`config.mk`:
```
export PLATFORM = asap7
export DESIGN_NAME = control_pipe
export DESIGN_NICKNAME = d
export VERILOG_FILES = /design/src/rtl/control_pipe.sv
export SDC_FILE = /design/constraint.sdc
export NUM_CORES = 1
export LEC_CHECK = 0
export ABC_AREA = 1
export BUFFER_PORTS_ARGS = -buffer_cell BUFx2_ASAP7_75t_R
export CAP_MARGIN = 20
export CORE_ASPECT_RATIO = 1.4
export CORE_MARGIN = 1.2
export CORE_UTILIZATION = 49
export CORNER = WC
export CTS_CLUSTER_SIZE = 10
export DETAILED_ROUTE_END_ITERATION = 7
export HOLD_SLACK_MARGIN = 15.0
export PLACE_DENSITY = 0.78
export REMOVE_ABC_BUFFERS = 1
export SYNTH_ARGS = -nofsm -noshare
export SYNTH_HDL_FRONTEND = slang
export SYNTH_SLANG_ARGS = --single-unit
```
`constraint.sdc`:
```
# times in ps, capacitances in fF
create_clock -name clk -period 382 [get_ports clk]
set_input_delay 76.4 -clock clk [delete_from_list [all_inputs] [get_ports clk]]
set_output_delay 76.4 -clock clk [all_outputs]
set_load 2 [all_outputs]
```
`src/rtl/control_pipe.sv`:
```
// rtl/control_pipe.sv - registered RV32I/M control decoder with valid/ready handshake and mul/div stall
module control_pipe #(
  parameter int M_EXT       = 1,
  parameter int MUL_LATENCY = 2,
  parameter int DIV_LATENCY = 32,
  parameter int CNT_W       = 6
) (
  input  logic        clk,
  input  logic        reset_n,
  input  logic        flush_i,
  input  logic        instr_valid_i,
  input  logic [31:0] instr_i,
  output logic        instr_ready_o,
  output logic        ctl_valid_o,
  input  logic        ctl_ready_i,
  output logic [1:0]  pc_sel_o,
  output logic        op1sel_o,
  output logic [1:0]  op2sel_o,
  output logic [1:0]  wb_sel_o,
  output logic [5:0]  alu_fun_o,
  output logic [2:0]  br_fun_o,
  output logic        mem_rd_o,
  output logic        mem_wr_o,
  output logic [1:0]  mem_size_o,
  output logic        mem_uns_o,
  output logic        rf_en_o,
  output logic        md_start_o,
  output logic [2:0]  md_op_o,
  output logic        illegal_o
);

  typedef enum logic [1:0] {S_EMPTY = 2'd0, S_FULL = 2'd1, S_MD_WAIT = 2'd2} state_t;

  localparam logic [CNT_W-1:0] MUL_LOAD = CNT_W'(MUL_LATENCY - 1);
  localparam logic [CNT_W-1:0] DIV_LOAD = CNT_W'(DIV_LATENCY - 1);

  state_t           r_state;
  logic [CNT_W-1:0] r_cnt;
  logic             r_valid;
  logic             r_md_start;
  logic [1:0]       r_pc_sel;
  logic             r_op1sel;
  logic [1:0]       r_op2sel;
  logic [1:0]       r_wb_sel;
  logic [5:0]       r_alu_fun;
  logic [2:0]       r_br_fun;
  logic             r_mem_rd;
  logic             r_mem_wr;
  logic [1:0]       r_mem_size;
  logic             r_mem_uns;
  logic             r_rf_en;
  logic [2:0]       r_md_op;
  logic             r_illegal;

  logic [6:0]       w_opcode;
  logic [2:0]       w_funct3;
  logic [6:0]       w_funct7;
  logic             w_accept;
  logic [1:0]       w_pc_sel;
  logic             w_op1sel;
  logic [1:0]       w_op2sel;
  logic [1:0]       w_wb_sel;
  logic [5:0]       w_alu_fun;
  logic [2:0]       w_br_fun;
  logic             w_mem_rd;
  logic             w_mem_wr;
  logic [1:0]       w_mem_size;
  logic             w_mem_uns;
  logic             w_rf_en;
  logic             w_md;
  logic [2:0]       w_md_op;
  logic             w_legal;
  logic             w_illegal;
  logic [CNT_W-1:0] w_md_load;
  logic             w_unused_fields;

  assign w_opcode        = instr_i[6:0];
  assign w_funct3        = instr_i[14:12];
  assign w_funct7        = instr_i[31:25];
  assign w_unused_fields = ^{instr_i[24:15], instr_i[11:7]};

  function automatic logic [5:0] alu_code(input logic [2:0] f3, input logic alt);
    case (f3)
      3'b000:  alu_code = alt ? 6'b000001 : 6'b000000;
      3'b001:  alu_code = 6'b000010;
      3'b010:  alu_code = 6'b101001;
      3'b011:  alu_code = 6'b110001;
      3'b100:  alu_code = 6'b100000;
      3'b101:  alu_code = alt ? 6'b000110 : 6'b000100;
      3'b110:  alu_code = 6'b001000;
      default: alu_code = 6'b010000;
    endcase
  endfunction

  always_comb begin
    w_pc_sel   = 2'b00;
    w_op1sel   = 1'b0;
    w_op2sel   = 2'b00;
    w_wb_sel   = 2'b00;
    w_alu_fun  = 6'b000000;
    w_br_fun   = 3'b000;
    w_mem_rd   = 1'b0;
    w_mem_wr   = 1'b0;
    w_mem_size = 2'b00;
    w_mem_uns  = 1'b0;
    w_rf_en    = 1'b0;
    w_md       = 1'b0;
    w_md_op    = 3'b000;
    w_legal    = 1'b1;
    case (w_opcode)
      7'b0110111: begin
        w_op2sel = 2'b10; w_wb_sel = 2'b01; w_rf_en = 1'b1;
      end
      7'b0010111: begin
        w_op1sel = 1'b1; w_op2sel = 2'b10; w_wb_sel = 2'b01; w_rf_en = 1'b1;
      end
      7'b1101111: begin
        w_pc_sel = 2'b01; w_op1sel = 1'b1; w_wb_sel = 2'b11; w_rf_en = 1'b1;
      end
      7'b1100111: begin
        w_pc_sel = 2'b10; w_op2sel = 2'b01; w_wb_sel = 2'b11; w_rf_en = 1'b1;
      end
      7'b1100011: begin
        w_legal  = (w_funct3[2:1] != 2'b01);
        w_pc_sel = 2'b01; w_op2sel = 2'b11; w_br_fun = w_funct3;
      end
      7'b0000011: begin
        w_legal    = (w_funct3 != 3'b011) && (w_funct3[2:1] != 2'b11);
        w_op2sel   = 2'b01; w_wb_sel = 2'b00; w_mem_rd = 1'b1; w_rf_en = 1'b1;
        w_mem_size = w_funct3[1:0]; w_mem_uns = w_funct3[2];
      end
      7'b0100011: begin
        w_legal    = (w_funct3 < 3'b011);
        w_op2sel   = 2'b01; w_mem_wr = 1'b1; w_mem_size = w_funct3[1:0];
      end
      7'b0010011: begin
        w_op2sel = 2'b01; w_wb_sel = 2'b01; w_rf_en = 1'b1;
        w_alu_fun = alu_code(w_funct3, (w_funct3 == 3'b101) && (w_funct7 == 7'b0100000));
        if (w_funct3 == 3'b001)
          w_legal = (w_funct7 == 7'b0000000);
        else if (w_funct3 == 3'b101)
          w_legal = (w_funct7 == 7'b0000000) || (w_funct7 == 7'b0100000);
      end
      7'b0110011: begin
        w_op2sel = 2'b11; w_rf_en = 1'b1;
        if (w_funct7 == 7'b0000001) begin
          w_legal  = (M_EXT != 0);
          w_md     = (M_EXT != 0);
          w_wb_sel = 2'b10;
          w_md_op  = w_funct3;
        end else begin
          w_wb_sel  = 2'b01;
          w_alu_fun = alu_code(w_funct3, w_funct7 == 7'b0100000);
          w_legal   = (w_funct7 == 7'b0000000) ||
                      ((w_funct7 == 7'b0100000) && ((w_funct3 == 3'b000) || (w_funct3 == 3'b101)));
        end
      end
      default: w_legal = 1'b0;
    endcase
    w_illegal = !w_legal;
    // An illegal word still travels as a bundle, but carries no side effects.
    if (!w_legal) begin
      w_pc_sel = 2'b00; w_op1sel = 1'b0; w_op2sel = 2'b00; w_wb_sel = 2'b00;
      w_alu_fun = 6'b000000; w_br_fun = 3'b000; w_mem_rd = 1'b0; w_mem_wr = 1'b0;
      w_mem_size = 2'b00; w_mem_uns = 1'b0; w_rf_en = 1'b0; w_md = 1'b0; w_md_op = 3'b000;
    end
  end

  assign w_md_load     = w_funct3[2] ? DIV_LOAD : MUL_LOAD;
  assign instr_ready_o = !flush_i && ((r_state == S_EMPTY) || ((r_state == S_FULL) && ctl_ready_i));
  assign w_accept      = instr_valid_i && instr_ready_o;

  always_ff @(posedge clk) begin
    if (!reset_n) begin
      r_state    <= S_EMPTY;
      r_cnt      <= '0;
      r_valid    <= 1'b0;
      r_md_start <= 1'b0;
      r_pc_sel   <= 2'b00;
      r_op1sel   <= 1'b0;
      r_op2sel   <= 2'b00;
      r_wb_sel   <= 2'b00;
      r_alu_fun  <= 6'b000000;
      r_br_fun   <= 3'b000;
      r_mem_rd   <= 1'b0;
      r_mem_wr   <= 1'b0;
      r_mem_size <= 2'b00;
      r_mem_uns  <= 1'b0;
      r_rf_en    <= 1'b0;
      r_md_op    <= 3'b000;
      r_illegal  <= 1'b0;
    end else if (flush_i) begin
      r_state    <= S_EMPTY;
      r_cnt      <= '0;
      r_valid    <= 1'b0;
      r_md_start <= 1'b0;
    end else begin
      r_md_start <= 1'b0;
      if (w_accept) begin
        r_pc_sel   <= w_pc_sel;
        r_op1sel   <= w_op1sel;
        r_op2sel   <= w_op2sel;
        r_wb_sel   <= w_wb_sel;
        r_alu_fun  <= w_alu_fun;
        r_br_fun   <= w_br_fun;
        r_mem_rd   <= w_mem_rd;
        r_mem_wr   <= w_mem_wr;
        r_mem_size <= w_mem_size;
        r_mem_uns  <= w_mem_uns;
        r_rf_en    <= w_rf_en;
        r_md_op    <= w_md_op;
        r_illegal  <= w_illegal;
        if (w_md) begin
          r_state    <= S_MD_WAIT;
          r_valid    <= 1'b0;
          r_md_start <= 1'b1;
          r_cnt      <= w_md_load;
        end else begin
          r_state <= S_FULL;
          r_valid <= 1'b1;
        end
      end else begin
        case (r_state)
          S_FULL: begin
            if (ctl_ready_i) begin
              r_state <= S_EMPTY;
              r_valid <= 1'b0;
            end
          end
          S_MD_WAIT: begin
            if (r_cnt == '0) begin
              r_state <= S_FULL;
              r_valid <= 1'b1;
            end else begin
              r_cnt <= r_cnt - 1'b1;
            end
          end
          default: ;
        endcase
      end
    end
  end

  assign ctl_valid_o = r_valid;
  assign md_start_o  = r_md_start;
  assign pc_sel_o    = r_pc_sel;
  assign op1sel_o    = r_op1sel;
  assign op2sel_o    = r_op2sel;
  assign wb_sel_o    = r_wb_sel;
  assign alu_fun_o   = r_alu_fun;
  assign br_fun_o    = r_br_fun;
  assign mem_size_o  = r_mem_size;
  assign mem_uns_o   = r_mem_uns;
  assign md_op_o     = r_md_op;
  assign illegal_o   = r_illegal;
  assign rf_en_o     = r_rf_en  & r_valid;
  assign mem_rd_o    = r_mem_rd & r_valid;
  assign mem_wr_o    = r_mem_wr & r_valid;

endmodule

```
## Word-level counts from Yosys, hierarchy flattened

Index checks and enable logic that the tools add are counted.

| operators by class | value |
|---|---|
| $add $sub $neg | 1 |
| $mul | 0 |
| divide/modulo/power cells | 0 |
| $lt $le $gt $ge | 1 |
| equality and inequality tests | 26 |
| shift operators | 0 |
| multiplexer cells | 56 |
| bitwise logic cells | 6 |
| reductions and logical operators | 33 |

Operators with widths:

| operator | number |
|---|---|
| case mux 6 bit (7 select lines) | 2 |
| two-way mux 6 bit | 6 |
| equality test 7 x 6 -> 1 bit (second input constant) | 4 |
| two-way mux 2 bit | 12 |
| two-way mux 1 bit | 23 |
| equality test 7 bit (second input constant) | 3 |
| two-way mux 3 bit | 5 |
| equality test 7 x 5 -> 1 bit (second input constant) | 2 |
| OR reduction 2 bit | 7 |
| case mux 2 bit (3 select lines) | 2 |
| case mux 6 bit (2 select lines) | 1 |
| equality test 3 bit (second input constant) | 3 |
| case mux 2 bit (2 select lines) | 2 |
| OR reduction 4 bit | 2 |
| equality test 7 x 1 -> 1 bit (second input constant) | 1 |
| equality test 7 x 2 -> 1 bit (second input constant) | 1 |
| logical NOT 7 bit | 1 |
| OR reduction 7 bit | 1 |
| equality test 3 x 2 -> 1 bit (second input constant) | 2 |
| logical AND 1 bit | 6 |
| logical NOT 6 bit | 1 |
| != test 3 bit (second input constant) | 2 |
| case mux 1 bit (6 select lines) | 1 |
| AND reduction 3 bit | 2 |
| 20 further kinds | 31 |

| word-level totals | value |
|---|---|
| register bits after elaboration | 36 |
| bits in latches | 0 |
| bits in writable memories | 0 |
| memory bits (read-only) | 0 |
| bits of input ports | 37 |
| output and inout port bits | 29 |
| logic and storage cells | 140 |
| memories kept | 0 |

## Depth between registers and ports, before layout

Gate-level depths: netlist (run 1).

| logic depth | value |
|---|---|
| depth in word-level cells | 9 |
| gate-level depth with buffers | 11 |
| mapped depth without buffers | 11 |

## Worst setup path after synthesis (run 1)

No wires, ideal clock.

| path | value |
|---|---|
| path type | reg2reg |
| start | reg r_state[0] |
| end | reg r_pc_sel[0], in the netlist pc_sel_o[0] |
| library setup time | 29.9 ps |
| arrival | 370.5 ps |
| data required time | 352.1 ps |
| setup slack | -18.4 ps |
| stages on the path, launching flop included | 10 |
| buffers on the path | 2 |
| clock period less this slack | 400.4 ps |
| cells stage by stage | DFFHQNx1 BUFx6f NOR2x1 OR3x1 NOR2x2 INVx3 BUFx6f AOI21x1 NAND2x1 AOI21x1 |

| between the ends | value |
|---|---|
| cells in the longest elaborated chain, start to end | 6 |
| elaborated cells between the ends (all ways) | 7 |
| those cells by class | 1 x eq/ne; 6 x reduce/logical |

Ends and longest elaborated chain:

| what | line | source |
|---|---|---|
| start, declared | 37 | `state_t r_state;` |
| start signal, assigned | 175 | `r_state <= S_EMPTY;` |
| start signal, assigned | 193 | `r_state <= S_EMPTY;` |
| start signal, assigned | 214 | `r_state <= S_MD_WAIT;` |
| equality test 2 x 1 -> 1 bit | 170 | `assign instr_ready_o = !flush_i && ((r_state == S_EMPTY) \|\| ((r_state == S_FULL) && ctl_ready_i));` |
| logical AND 1 bit | 170 |  |
| logical OR 1 bit * | 170 |  |
| logical AND 1 bit * | 170 |  |
| logical AND 1 bit * | 171 | `assign w_accept = instr_valid_i && instr_ready_o;` |
| AND reduction 2 bit (no source line) * | - |  |
| end signal, assigned | 200 | `r_pc_sel <= w_pc_sel;` |
| end, declared | 41 | `logic [1:0] r_pc_sel;` |

Every way passes the cells marked *; elsewhere a longest branch is shown, timed or not.
A chain may end at the register's enable or synchronous reset.

## Worst setup path after layout (run 1)

| path | value |
|---|---|
| start | reg r_state[0] |
| end | out instr_ready_o |

| between the ends | value |
|---|---|
| cells in the longest elaborated chain, start to end | 4 |
| elaborated cells between the ends (all ways) | 5 |
| those cells by class | 1 x eq/ne; 4 x reduce/logical |

Ends and longest elaborated chain:

| what | line | source |
|---|---|---|
| equality test 2 x 1 -> 1 bit | 170 |  |
| logical AND 1 bit | 170 |  |
| logical OR 1 bit * | 170 |  |
| logical AND 1 bit * | 170 |  |
| end, declared | 13 | `output logic instr_ready_o,` |

Marks and branches as above.

==> results of run 1 <==
routing by layer:
layer | vias to the layer above | routed length, um | track usage
M1 | 1160 | - | -
M5 | 0 | 33 | 0.0303
M6 | 0 | 0 | 0
M2 | 1394 | 231 | 0.136
M4 | 31 | 44 | 0.0180
M3 | 107 | 362 | 0.172
M7 | - | 0 | 0
kinds of logic (layout without fill, tap and decap cells):
family	after synthesis	count (layout)	synth area share
AOI/OAI and AO/OA	72	72	0.230
xor gates and xnor gates	3	3	0.0140
buffers and inverters	72	186	0.113
DFF	35	35	0.296
and+or+nand+nor	117	117	0.347
synth_stat cells, types with 5 or more instances:
cell | n | share of area
AND3x1_ASAP7_75t_R | 7 | 0.018
NAND3x1_ASAP7_75t_R | 7 | 0.033
OA21x2_ASAP7_75t_R | 8 | 0.024
AOI21x1_ASAP7_75t_R | 34 | 0.12
INVx1_ASAP7_75t_R | 53 | 0.067
NOR3x1_ASAP7_75t_R | 7 | 0.033
OAI21x1_ASAP7_75t_R | 7 | 0.024
AO21x1_ASAP7_75t_R | 17 | 0.043
NAND2x1_ASAP7_75t_R | 47 | 0.12
OR3x1_ASAP7_75t_R | 8 | 0.020
INVx2_ASAP7_75t_R | 5 | 0.0085
NOR2x1_ASAP7_75t_R | 23 | 0.058
DFFHQNx1_ASAP7_75t_R | 35 | 0.30
AND2x2_ASAP7_75t_R | 7 | 0.018
worst max-delay path by stage:
stage	endpoint	cells past startpoint
floorplan	alu_fun_o[0]	7
global placement	op2sel_o[0]	11
detailed placement	op2sel_o[1]	11
CTS	instr_ready_o	4
global route	instr_ready_o	4
finish	instr_ready_o	4
critical path: stages (launching register included):
cell                  delay, ps
DFFHQNx1_ASAP7_75t_R         96
NOR2x1_ASAP7_75t_R           23
OR3x1_ASAP7_75t_R            57
INVx1_ASAP7_75t_R            26
BUFx3_ASAP7_75t_R            32
power breakdown:
part	internal, mW	leakage (nW)	switching [mW]
registers	0.0863	89.3	0.000901
clock network	0.0236	11.9	0.0288
logic	0.0145	516	0.0187
total	0.124	617	0.0484
final cells by class:
type / count / area, um^2 / area share
Clock buffer: 7 / 0.685 / 0.0150
Clock inverter: 1 / 0.0729 / 0.00159
Inverter: 62 / 2.97 / 0.0649
Multi-Input combinational cell: 192 / 20.5 / 0.448
Sequential cell: 35 / 10.2 / 0.223
Tap cell: 72 / 2.10 / 0.0458
Timing Repair Buffer: 116 / 9.24 / 0.202
state kept, by name (all words and copies together) (netlist names), 2 cells and up:
signal and cells:
op2sel_o 2, mem_size_o 2, pc_sel_o 2, alu_fun_o 6, md_op_o 3, br_fun_o 3, r_cnt 6, wb_sel_o 2
r_state 2
metrics by stage:
stage | hold slack [ps] | utilization | setup WS, ps
final | 37.7 | 0.671 | -5.30
after global routing | 31.8 | 0.671 | -22.5
after CTS | 34.4 | 0.663 | -1.79
after detailed placement | 82.4 | 0.645 | -56.9
after global placement | 81.9 | 0.645 | -45.5
after floorplan | 77.0 | - | -108
timing repair:
item	CTS	global route
setup buffers	5	2
resized for setup	3	12
pin swaps	3	5
endpoints found under the setup margin	10	14
==> flow_metrics.py, run 1 <==
metrics = {
    "synth": {
        "netlist_instances": 299,
        "yosys_warnings": 1,
        "proportion_of_synthesized_chip_area_in_sequential_cells": 0.296,
        "synth_area_um2": 34.4,
        "async_flop_share": 0,
        "synth_area_per_cell_um2": 0.115,
        "dominantRegCellSynth": "DFFHQNx1_ASAP7_75t_R",
        "register_bit_total_from_synthesis": 35,
        "yosys.cell_types.count": 31,
    },
    "routing": {
        "detail_route.wl_per_cell_um": 1.38,
        "drt_first_pass_iters": 3,
        "dr_total_vias": 2692,
        "finalWirelength_um": 671,
        "drt-initial-drc-count": 59,
        "detail_route.vias_per_cell": 5.55,
        "drc": 0,
        "ant_nets": 0,
    },
    "placed_design": {
        "placed_cells_incl_taps": 470,
        "io_buffers": 50,
        "dpl-instance-area_um2": 44.0,
        "dp_hpwl_um": 563,
        "place_congestion": 0.567,
    },
    "clock_tree": {
        "ctsRootBufferMaster": "BUFx2_ASAP7_75t_R",
        "post_cts_hold_buffer_count": 0,
        "total_cts_buffers": 5,
        "cts_max_level": 2,
        "clkLatencyLatePin_ps": 80,
        "cts_num_sinks": 35,
        "cts.clk_slew.worst_paths_ps": 48,
        "clock_tree.buffer_depth": 2,
        "cts_tree": "built",
    },
    "finish": {
        "fillers": 376,
        "stdcell_area_um2": 45.8,
        "drive_gt1_frac": 0.407,
        "final_common_cell": "BUFx2_ASAP7_75t_R",
        "synthToLayoutAreaGrowth_pct": 33.0,
        "layout_common_cells": "BUFx2_ASAP7_75t_R, INVx1_ASAP7_75t_R, NAND2x1_ASAP7_75t_R",
        "nets": 449,
        "antenna_cells_inserted": 0,
        "fin_cells": 485,
    },
    "floorplanning": {
        "design.die.area_um2": 117,
        "design.core.area_um2": 68.2,
        "die_height_um": 12.3,
        "die_w_um": 9.49,
        "io_count": 66,
        "fp_rows": 36,
        "effective_utilization_at_floorplan": 0.505,
    },
    "power": {
        "post-layout-total-power_mw": 0.173,
        "leakage_nw": 617,
        "power_density_nw_per_um2": 3790,
        "vdd.ir_drop.worst_mv": 1.25,
    },
    "timing": {
        "post-route-period-util": 1.01,
        "final.setup.worst_slack_ps": -5.30,
        "finalSetupViolations": 2,
        "rsz0062_at_grt": "true",
        "layout_min_cycle_time_ps": 387,
        "fmax_ghz": 2.58,
        "final_max_slew_viol_count": 0,
        "finClkSkew_ps": 8.94,
        "headroom_to_the_max_slew_limit": 0.673,
        "finalHoldViolCount": 0,
        "tns_ps": -7.55,
        "tightestPinTransition_ps": 105,
    },
    "setup_path": {
        "endpoint_kind": "output pin",
        "r2r_start": "r_state[0]",
        "critPathMaxFanout": 2,
        "cp-startpoint": "r_state[0]",
        "cp.arrival_ps": 311,
        "timing.critical_path.from_type": "flop",
        "critical_path.reg2reg.endpoint": "wb_sel_o[0]",
        "path_class": "flop to output pin",
        "timing.critical_path.required_ps": 306,
        "r2r_setup_slack_ps": -2,
        "ff2ff_path_depth": 7,
    },
    "global_route": {
        "gr-usage-all-layers": 0.0741,
        "grt_first_pass_wirelength_mm": 1.14,
        "grt_total_ovfl": 0,
        "largest_net_degree_at_the_start_of_global_routing": 12,
        "vias_in_the_first_global_route": 2695,
    },
    "outcome": {
        "violated_checks": "setup timing",
        "run_status": "finished with violations",
    },
    "min_path": {
        "hold_path_class": "primary input to flop",
        "worstHoldEndpoint": "r_rf_en",
        "hold_path_depth": 3,
        "origin_of_the_worst_min_delay_path": "instr_valid_i",
    },
    "flow_run": {
        "maximum_capacitance_violations": 0,
    },
}
No activity file was read; power rests on OpenSTA's default activity.
==> run 2: changes to the inputs <==
==> constraint.sdc (replaced) <==
# times in ps, capacitances in fF
create_clock -name clk -period 382 [get_ports clk]
set_input_delay 57.3 -clock clk [delete_from_list [all_inputs] [get_ports clk]]
set_output_delay 57.3 -clock clk [all_outputs]
set_load 2 [all_outputs]
==> run 2 against run 1 <==
  * The run now ends clean
  * Via count fell by 1.6%
  * Flip-flop and latch count did not move
  * Core utilization fell by 1.6 points
==> flow_metrics.py, run 2 (synthesis gave the netlist of run 1 again) <==
metrics = {
    "power": {
        "power_density_nw_per_um2": 3810,
        "power_frac_comb": 0.192,
        "p_sw_mw": 0.0469,
        "p_int_mw": 0.123,
        "sequentialPowerShare": 0.511,
        "p_clk_frac": 0.297,
        "post-layout-total-power_mw": 0.170,
        "swShare": 0.275,
        "leakage_nw": 589,
        "vdd.ir_drop.worst_mv": 1.49,
    },
    "clock_tree": {
        "clock_tree.buffer_depth": 2,
        "cts_num_sinks": 35,
        "clkLatencyLatePin_ps": 78,
        "ctsRootBufferMaster": "BUFx2_ASAP7_75t_R",
        "cts_max_level": 2,
        "total_cts_buffers": 5,
        "cts.clk_slew.worst_paths_ps": 44,
        "cts_tree": "built",
    },
    "placed_design": {
        "dp_hpwl_um": 561,
        "place_congestion": 0.584,
        "io_buffers": 50,
        "dp_slack_ps": -32.0,
    },
    "timing": {
        "finalSetupViolations": 0,
        "post-route-period-util": 0.990,
        "final_max_slew_viol_count": 0,
        "layout_min_cycle_time_ps": 378,
        "fmax_ghz": 2.64,
        "finalHoldViolCount": 0,
        "finClkSkew_ps": 8.82,
        "rsz0062_at_grt": "true",
        "tightestPinTransition_ps": 94.3,
        "hold-worst-slack_ps": 20.1,
        "final.setup.worst_slack_ps": 3.92,
        "headroom_to_the_max_slew_limit": 0.705,
    },
    "finish": {
        "antenna_cells_inserted": 0,
        "area.sequential_um2": 10.2,
        "drive_gt1_frac": 0.384,
        "synthToLayoutAreaGrowth_pct": 29.9,
        "layout_common_cells": "BUFx2_ASAP7_75t_R, INVx1_ASAP7_75t_R, NAND2x1_ASAP7_75t_R",
        "nets": 440,
        "fillers": 356,
        "final_common_cell": "BUFx2_ASAP7_75t_R",
        "area_taken_by_multi_input_logic_gates_um2": 20.4,
    },
    "global_route": {
        "grt_total_ovfl": 0,
        "largest_net_degree_at_the_start_of_global_routing": 19,
        "vias_in_the_first_global_route": 2659,
        "gr-usage-all-layers": 0.0727,
        "grt_first_pass_wirelength_mm": 1.10,
    },
    "floorplanning": {
        "io_count": 66,
        "die_w_um": 9.49,
        "fp_rows": 36,
        "die_height_um": 12.3,
        "design.core.area_um2": 68.2,
        "effective_utilization_at_floorplan": 0.505,
        "design.die.area_um2": 117,
    },
    "min_path": {
        "worstHoldEndpoint": "r_rf_en",
        "hold_path_depth": 3,
        "origin_of_the_worst_min_delay_path": "instr_valid_i",
        "hold_path_class": "primary input to flop",
    },
    "setup_path": {
        "ff2ff_path_depth": 7,
        "timing.critical_path.from_type": "flop",
        "timing.critical_path.required_ps": 442,
        "endpoint_kind": "flop",
        "cp.arrival_ps": 438,
        "cp-startpoint": "r_state[0]",
        "path_class": "flop to flop",
        "critPathMaxFanout": 7,
        "r2r_start": "r_state[0]",
        "r2r_setup_slack_ps": 4,
        "critical_path.reg2reg.endpoint": "r_state[0]",
    },
    "routing": {
        "drc": 0,
        "finalWirelength_um": 659,
        "detail_route.vias_per_cell": 5.57,
        "ant_nets": 0,
        "drt_first_pass_iters": 4,
        "dr_total_vias": 2649,
        "detail_route.wl_per_cell_um": 1.38,
        "drt-initial-drc-count": 39,
    },
    "outcome": {
        "run_status": "finished clean",
    },
    "flow_run": {
        "maximum_capacitance_violations": 0,
    },
}
run 2: power by group through the flow:
stage	clock network, mW	logic (mW)	registers, mW
after floorplan	0	0.0179	0.0909
final	0.0506	0.0326	0.0871
after detailed placement	0	0.0317	0.0908
after global placement	0	0.0313	0.0909
after CTS	0.0509	0.0319	0.0871
after global routing	0.0537	0.0342	0.0872
run 2: what timing repair did:
action,in CTS,in global routing
setup buffers,3,5
endpoints found under the setup margin,14,22
gates resized for setup,3,3
pin swaps,1,2
hold buffers,0,1
cloned,0,0
endpoints found under the hold margin,0,1
run 2: final cells by class:
class,instances,area share
multi-input cells,192,0.456
flip-flops and latches,35,0.228
repair buffers,107,0.186
inverters,62,0.0665
well taps,72,0.0469
clock buffers,8,0.0160
run 2: critical path, cell delays in order, from the launching register on:
cell,delay (ps)
DFFHQNx1_ASAP7_75t_R,92
NOR2x1_ASAP7_75t_R,24
OR3x1_ASAP7_75t_R,57
NOR2x2_ASAP7_75t_R,48
BUFx3_ASAP7_75t_R,53
AOI21x1_ASAP7_75t_R,28
AO21x1_ASAP7_75t_R,42
NOR2x1_ASAP7_75t_R,16
run 2: routing by layer:
| metal | routed length (um) | global-route usage | vias to the layer above |
|---|---|---|---|
| M2 | 234 | 0.135 | 1377 |
| M6 | 0 | 0 | 0 |
| M5 | 25 | 0.0286 | 2 |
| M4 | 44 | 0.0208 | 29 |
| M3 | 353 | 0.166 | 99 |
| M7 | 0 | 0 | - |
| M1 | - | - | 1142 |
run 2: worst max path at each step:
stage                        end  cells past startpoint
floorplan           alu_fun_o[0]                      7
global placement     pc_sel_o[0]                     11
detailed placement  alu_fun_o[0]                     11
CTS                     op1sel_o                      7
global route          r_state[0]                      7
finish                r_state[0]                      7
run 2: metrics by stage:
stage | util | area [um^2] | TNS, ps | cells
after global routing | 0.656 | 44.7 | -44.7 | 476
after floorplan | - | 33.5 | -1832 | 289
final | 0.656 | 44.7 | 0 | 476
after global placement | 0.632 | 43.1 | -300 | 459
after CTS | 0.648 | 44.2 | 0 | 470
after detailed placement | 0.632 | 43.1 | -395 | 459
==> run 3: changes to the inputs <==
--- a/config.mk
+++ b/config.mk
@@ -15,7 +15,7 @@
 export CTS_CLUSTER_SIZE = 10
 export DETAILED_ROUTE_END_ITERATION = 7
 export HOLD_SLACK_MARGIN = 15.0
-export PLACE_DENSITY = 0.78
+export PLACE_DENSITY = 0.8
 export REMOVE_ABC_BUFFERS = 1
 export SYNTH_ARGS = -nofsm -noshare
 export SYNTH_HDL_FRONTEND = slang
==> run 3 against run 2 <==
  * Hold slack improved by 14 ps
  * Fmax up 0.95%
  * Non-clock buffer count down 2
  * Combinational power hardly changed
  * Design area down 0.46%
  * Sequential share of layout area rose by 0.10 points
  * Sequential power is essentially flat
  * Global-route usage barely moved
  * Critical path depth is 1 higher
  * Largest cell class unchanged
  * Count of clock-buffer cells in the layout stayed put
  * Wire length decreased by 0.61%
  * Total power shrank 0.23%
==> flow_metrics.py, run 3 (synthesis gave the netlist of run 1 again) <==
metrics = {
    "floorplanning": {
        "design.die.area_um2": 117,
        "die_w_um": 9.49,
        "effective_utilization_at_floorplan": 0.505,
        "fp_rows": 36,
        "design.core.area_um2": 68.2,
        "io_count": 66,
        "die_height_um": 12.3,
    },
    "routing": {
        "dr_total_vias": 2630,
        "drc": 0,
        "drt_first_pass_iters": 3,
        "drt-initial-drc-count": 44,
        "finalWirelength_um": 655,
        "ant_nets": 0,
        "detail_route.wl_per_cell_um": 1.38,
        "detail_route.vias_per_cell": 5.55,
    },
    "setup_path": {
        "timing.critical_path.slowest_cell_delay_ps": 92,
        "critPathMaxFanout": 11,
        "cp-startpoint": "r_state[0]",
        "worstPathCellList": "NOR2x1, OR3x1, NOR2x2, INVx5, BUFx2, NOR3x1, NAND2x1, AOI21x1",
        "worst_path_max_delay_cell": "DFFHQNx1_ASAP7_75t_R",
        "cp.arrival_ps": 430,
        "timing.critical_path.required_ps": 437,
        "timing.critical_path.from_type": "flop",
        "path_delay_family": "simple AND/OR/NAND/NOR gates",
        "ff2ff_path_depth": 8,
        "r2r_setup_slack_ps": 7,
        "path_class": "flop to flop",
        "r2r_start": "r_state[0]",
        "setup.worst_path.end": "alu_fun_o[3]",
        "crit_path_cell_count": 8,
        "endpoint_kind": "flop",
        "cp.buffers_inverters": 2,
        "critical_path.reg2reg.endpoint": "alu_fun_o[3]",
    },
    "clock_tree": {
        "cts_tree": "built",
        "cts.clk_slew.worst_paths_ps": 49,
        "ctsRootBufferMaster": "BUFx2_ASAP7_75t_R",
        "total_cts_buffers": 5,
        "clkLatencyLatePin_ps": 77,
        "cts_num_sinks": 35,
        "cts_max_level": 2,
        "clock_tree.buffer_depth": 2,
    },
    "finish": {
        "final_core_util": 0.653,
        "final_common_cell": "BUFx2_ASAP7_75t_R",
        "synthToLayoutAreaGrowth_pct": 29.3,
        "nets": 438,
        "antenna_cells_inserted": 0,
        "drive_gt1_frac": 0.381,
        "layout_common_cells": "BUFx2_ASAP7_75t_R, INVx1_ASAP7_75t_R, NAND2x1_ASAP7_75t_R",
        "fillers": 374,
    },
    "placed_design": {
        "io_buffers": 50,
        "dp_hpwl_um": 570,
        "place_congestion": 0.586,
    },
    "power": {
        "p_clk_frac": 0.296,
        "vdd.ir_drop.worst_mv": 0.978,
        "power_frac_comb": 0.191,
        "p_int_mw": 0.123,
        "leakage_nw": 584,
        "power_density_nw_per_um2": 3820,
        "p_sw_mw": 0.0465,
        "sequentialPowerShare": 0.513,
        "swShare": 0.274,
    },
    "timing": {
        "headroom_to_the_max_slew_limit": 0.706,
        "finalSetupViolations": 0,
        "finalHoldViolCount": 0,
        "tightestPinTransition_ps": 94.1,
        "layout_min_cycle_time_ps": 375,
        "tns_ps": 0,
        "final_max_slew_viol_count": 0,
        "post-route-period-util": 0.980,
        "finClkSkew_ps": 7.49,
        "fmax_ghz": 2.67,
    },
    "outcome": {
        "run_status": "finished clean",
    },
    "flow_run": {
        "maximum_capacitance_violations": 0,
    },
    "global_route": {
        "vias_in_the_first_global_route": 2643,
        "gr-usage-all-layers": 0.0730,
        "grt_first_pass_wirelength_mm": 1.11,
        "largest_net_degree_at_the_start_of_global_routing": 19,
        "grt_total_ovfl": 0,
    },
    "min_path": {
        "hold_path_class": "primary input to flop",
    },
}
-- run 3: area by class of cell --
| class | instances | area, um^2 | share of cell area |
|---|---|---|---|
| Multi-Input combinational cell | 192 | 20.4 | 0.458 |
| Timing Repair Buffer | 105 | 8.12 | 0.182 |
| Sequential cell | 35 | 10.2 | 0.229 |
| Tap cell | 72 | 2.10 | 0.0472 |
| Inverter | 62 | 2.97 | 0.0668 |
| Clock buffer | 8 | 0.714 | 0.0160 |
-- run 3: power groups by stage --
stage          logic, mW  clock network, mW  registers (mW)
3_3_place_gp      0.0310                  0          0.0908
3_5_place_dp      0.0314                  0          0.0909
4_1_cts           0.0317             0.0509          0.0871
6_report          0.0325             0.0504          0.0871
2_1_floorplan     0.0179                  0          0.0909
5_1_grt           0.0341             0.0538          0.0872
-- run 3: worst min path at each step --
| stage | start | endpoint | slack (ps) | cells past startpoint |
|---|---|---|---|---|
| after CTS | reset_n | op1sel_o | 16 | 2 |
| after floorplan | reset_n | op1sel_o | 61 | 1 |
| after global placement | r_mem_rd | r_mem_rd | 81 | 1 |
| after global routing | flush_i | r_cnt[4] | 30 | 4 |
| after detailed placement | r_mem_rd | r_mem_rd | 83 | 1 |
| final | flush_i | r_cnt[4] | 34 | 4 |
-- run 3: per-layer routing --
| metal | routed length (um) | track usage |
|---|---|---|
| M2 | 220 | 0.134 |
| M3 | 359 | 0.168 |
| M4 | 48 | 0.0233 |
| M5 | 26 | 0.0271 |
| M6 | 0 | 0 |
| M7 | 0 | 0 |
-- run 3: worst min-delay path, delay by kind of cell --
| kind | cells | cell delay (ps) |
|---|---|---|
| buffers and inverters | 1 | 22 |
| AO/OA/AOI/OAI | 2 | 29 |
| AND/OR/NAND/NOR | 1 | 30 |
-- run 3: repair_timing --
item	in CTS	in global routing
resized for setup	1	5
hold buffers	1	1
hold endpoints to repair	1	1
pin swaps	1	2
endpoints found under the setup margin	8	15
setup buffers	3	3
-- run 3: per-stage QoR --
step / hold slack, ps / std cells / worst slack (ps) / total power [mW] / instance area [um^2]
2_1_floorplan: 61.2 / 289 / -108 / 0.109 / 33.5
3_3_place_gp: 81.4 / 458 / -26.8 / 0.122 / 43.0
3_5_place_dp: 82.6 / 458 / -34.4 / 0.122 / 43.0
4_1_cts: 16.0 / 470 / 1.40 / 0.170 / 44.1
5_1_grt: 29.5 / 474 / -2.95 / 0.175 / 44.5
6_report: 34.2 / 474 / 7.48 / 0.170 / 44.5
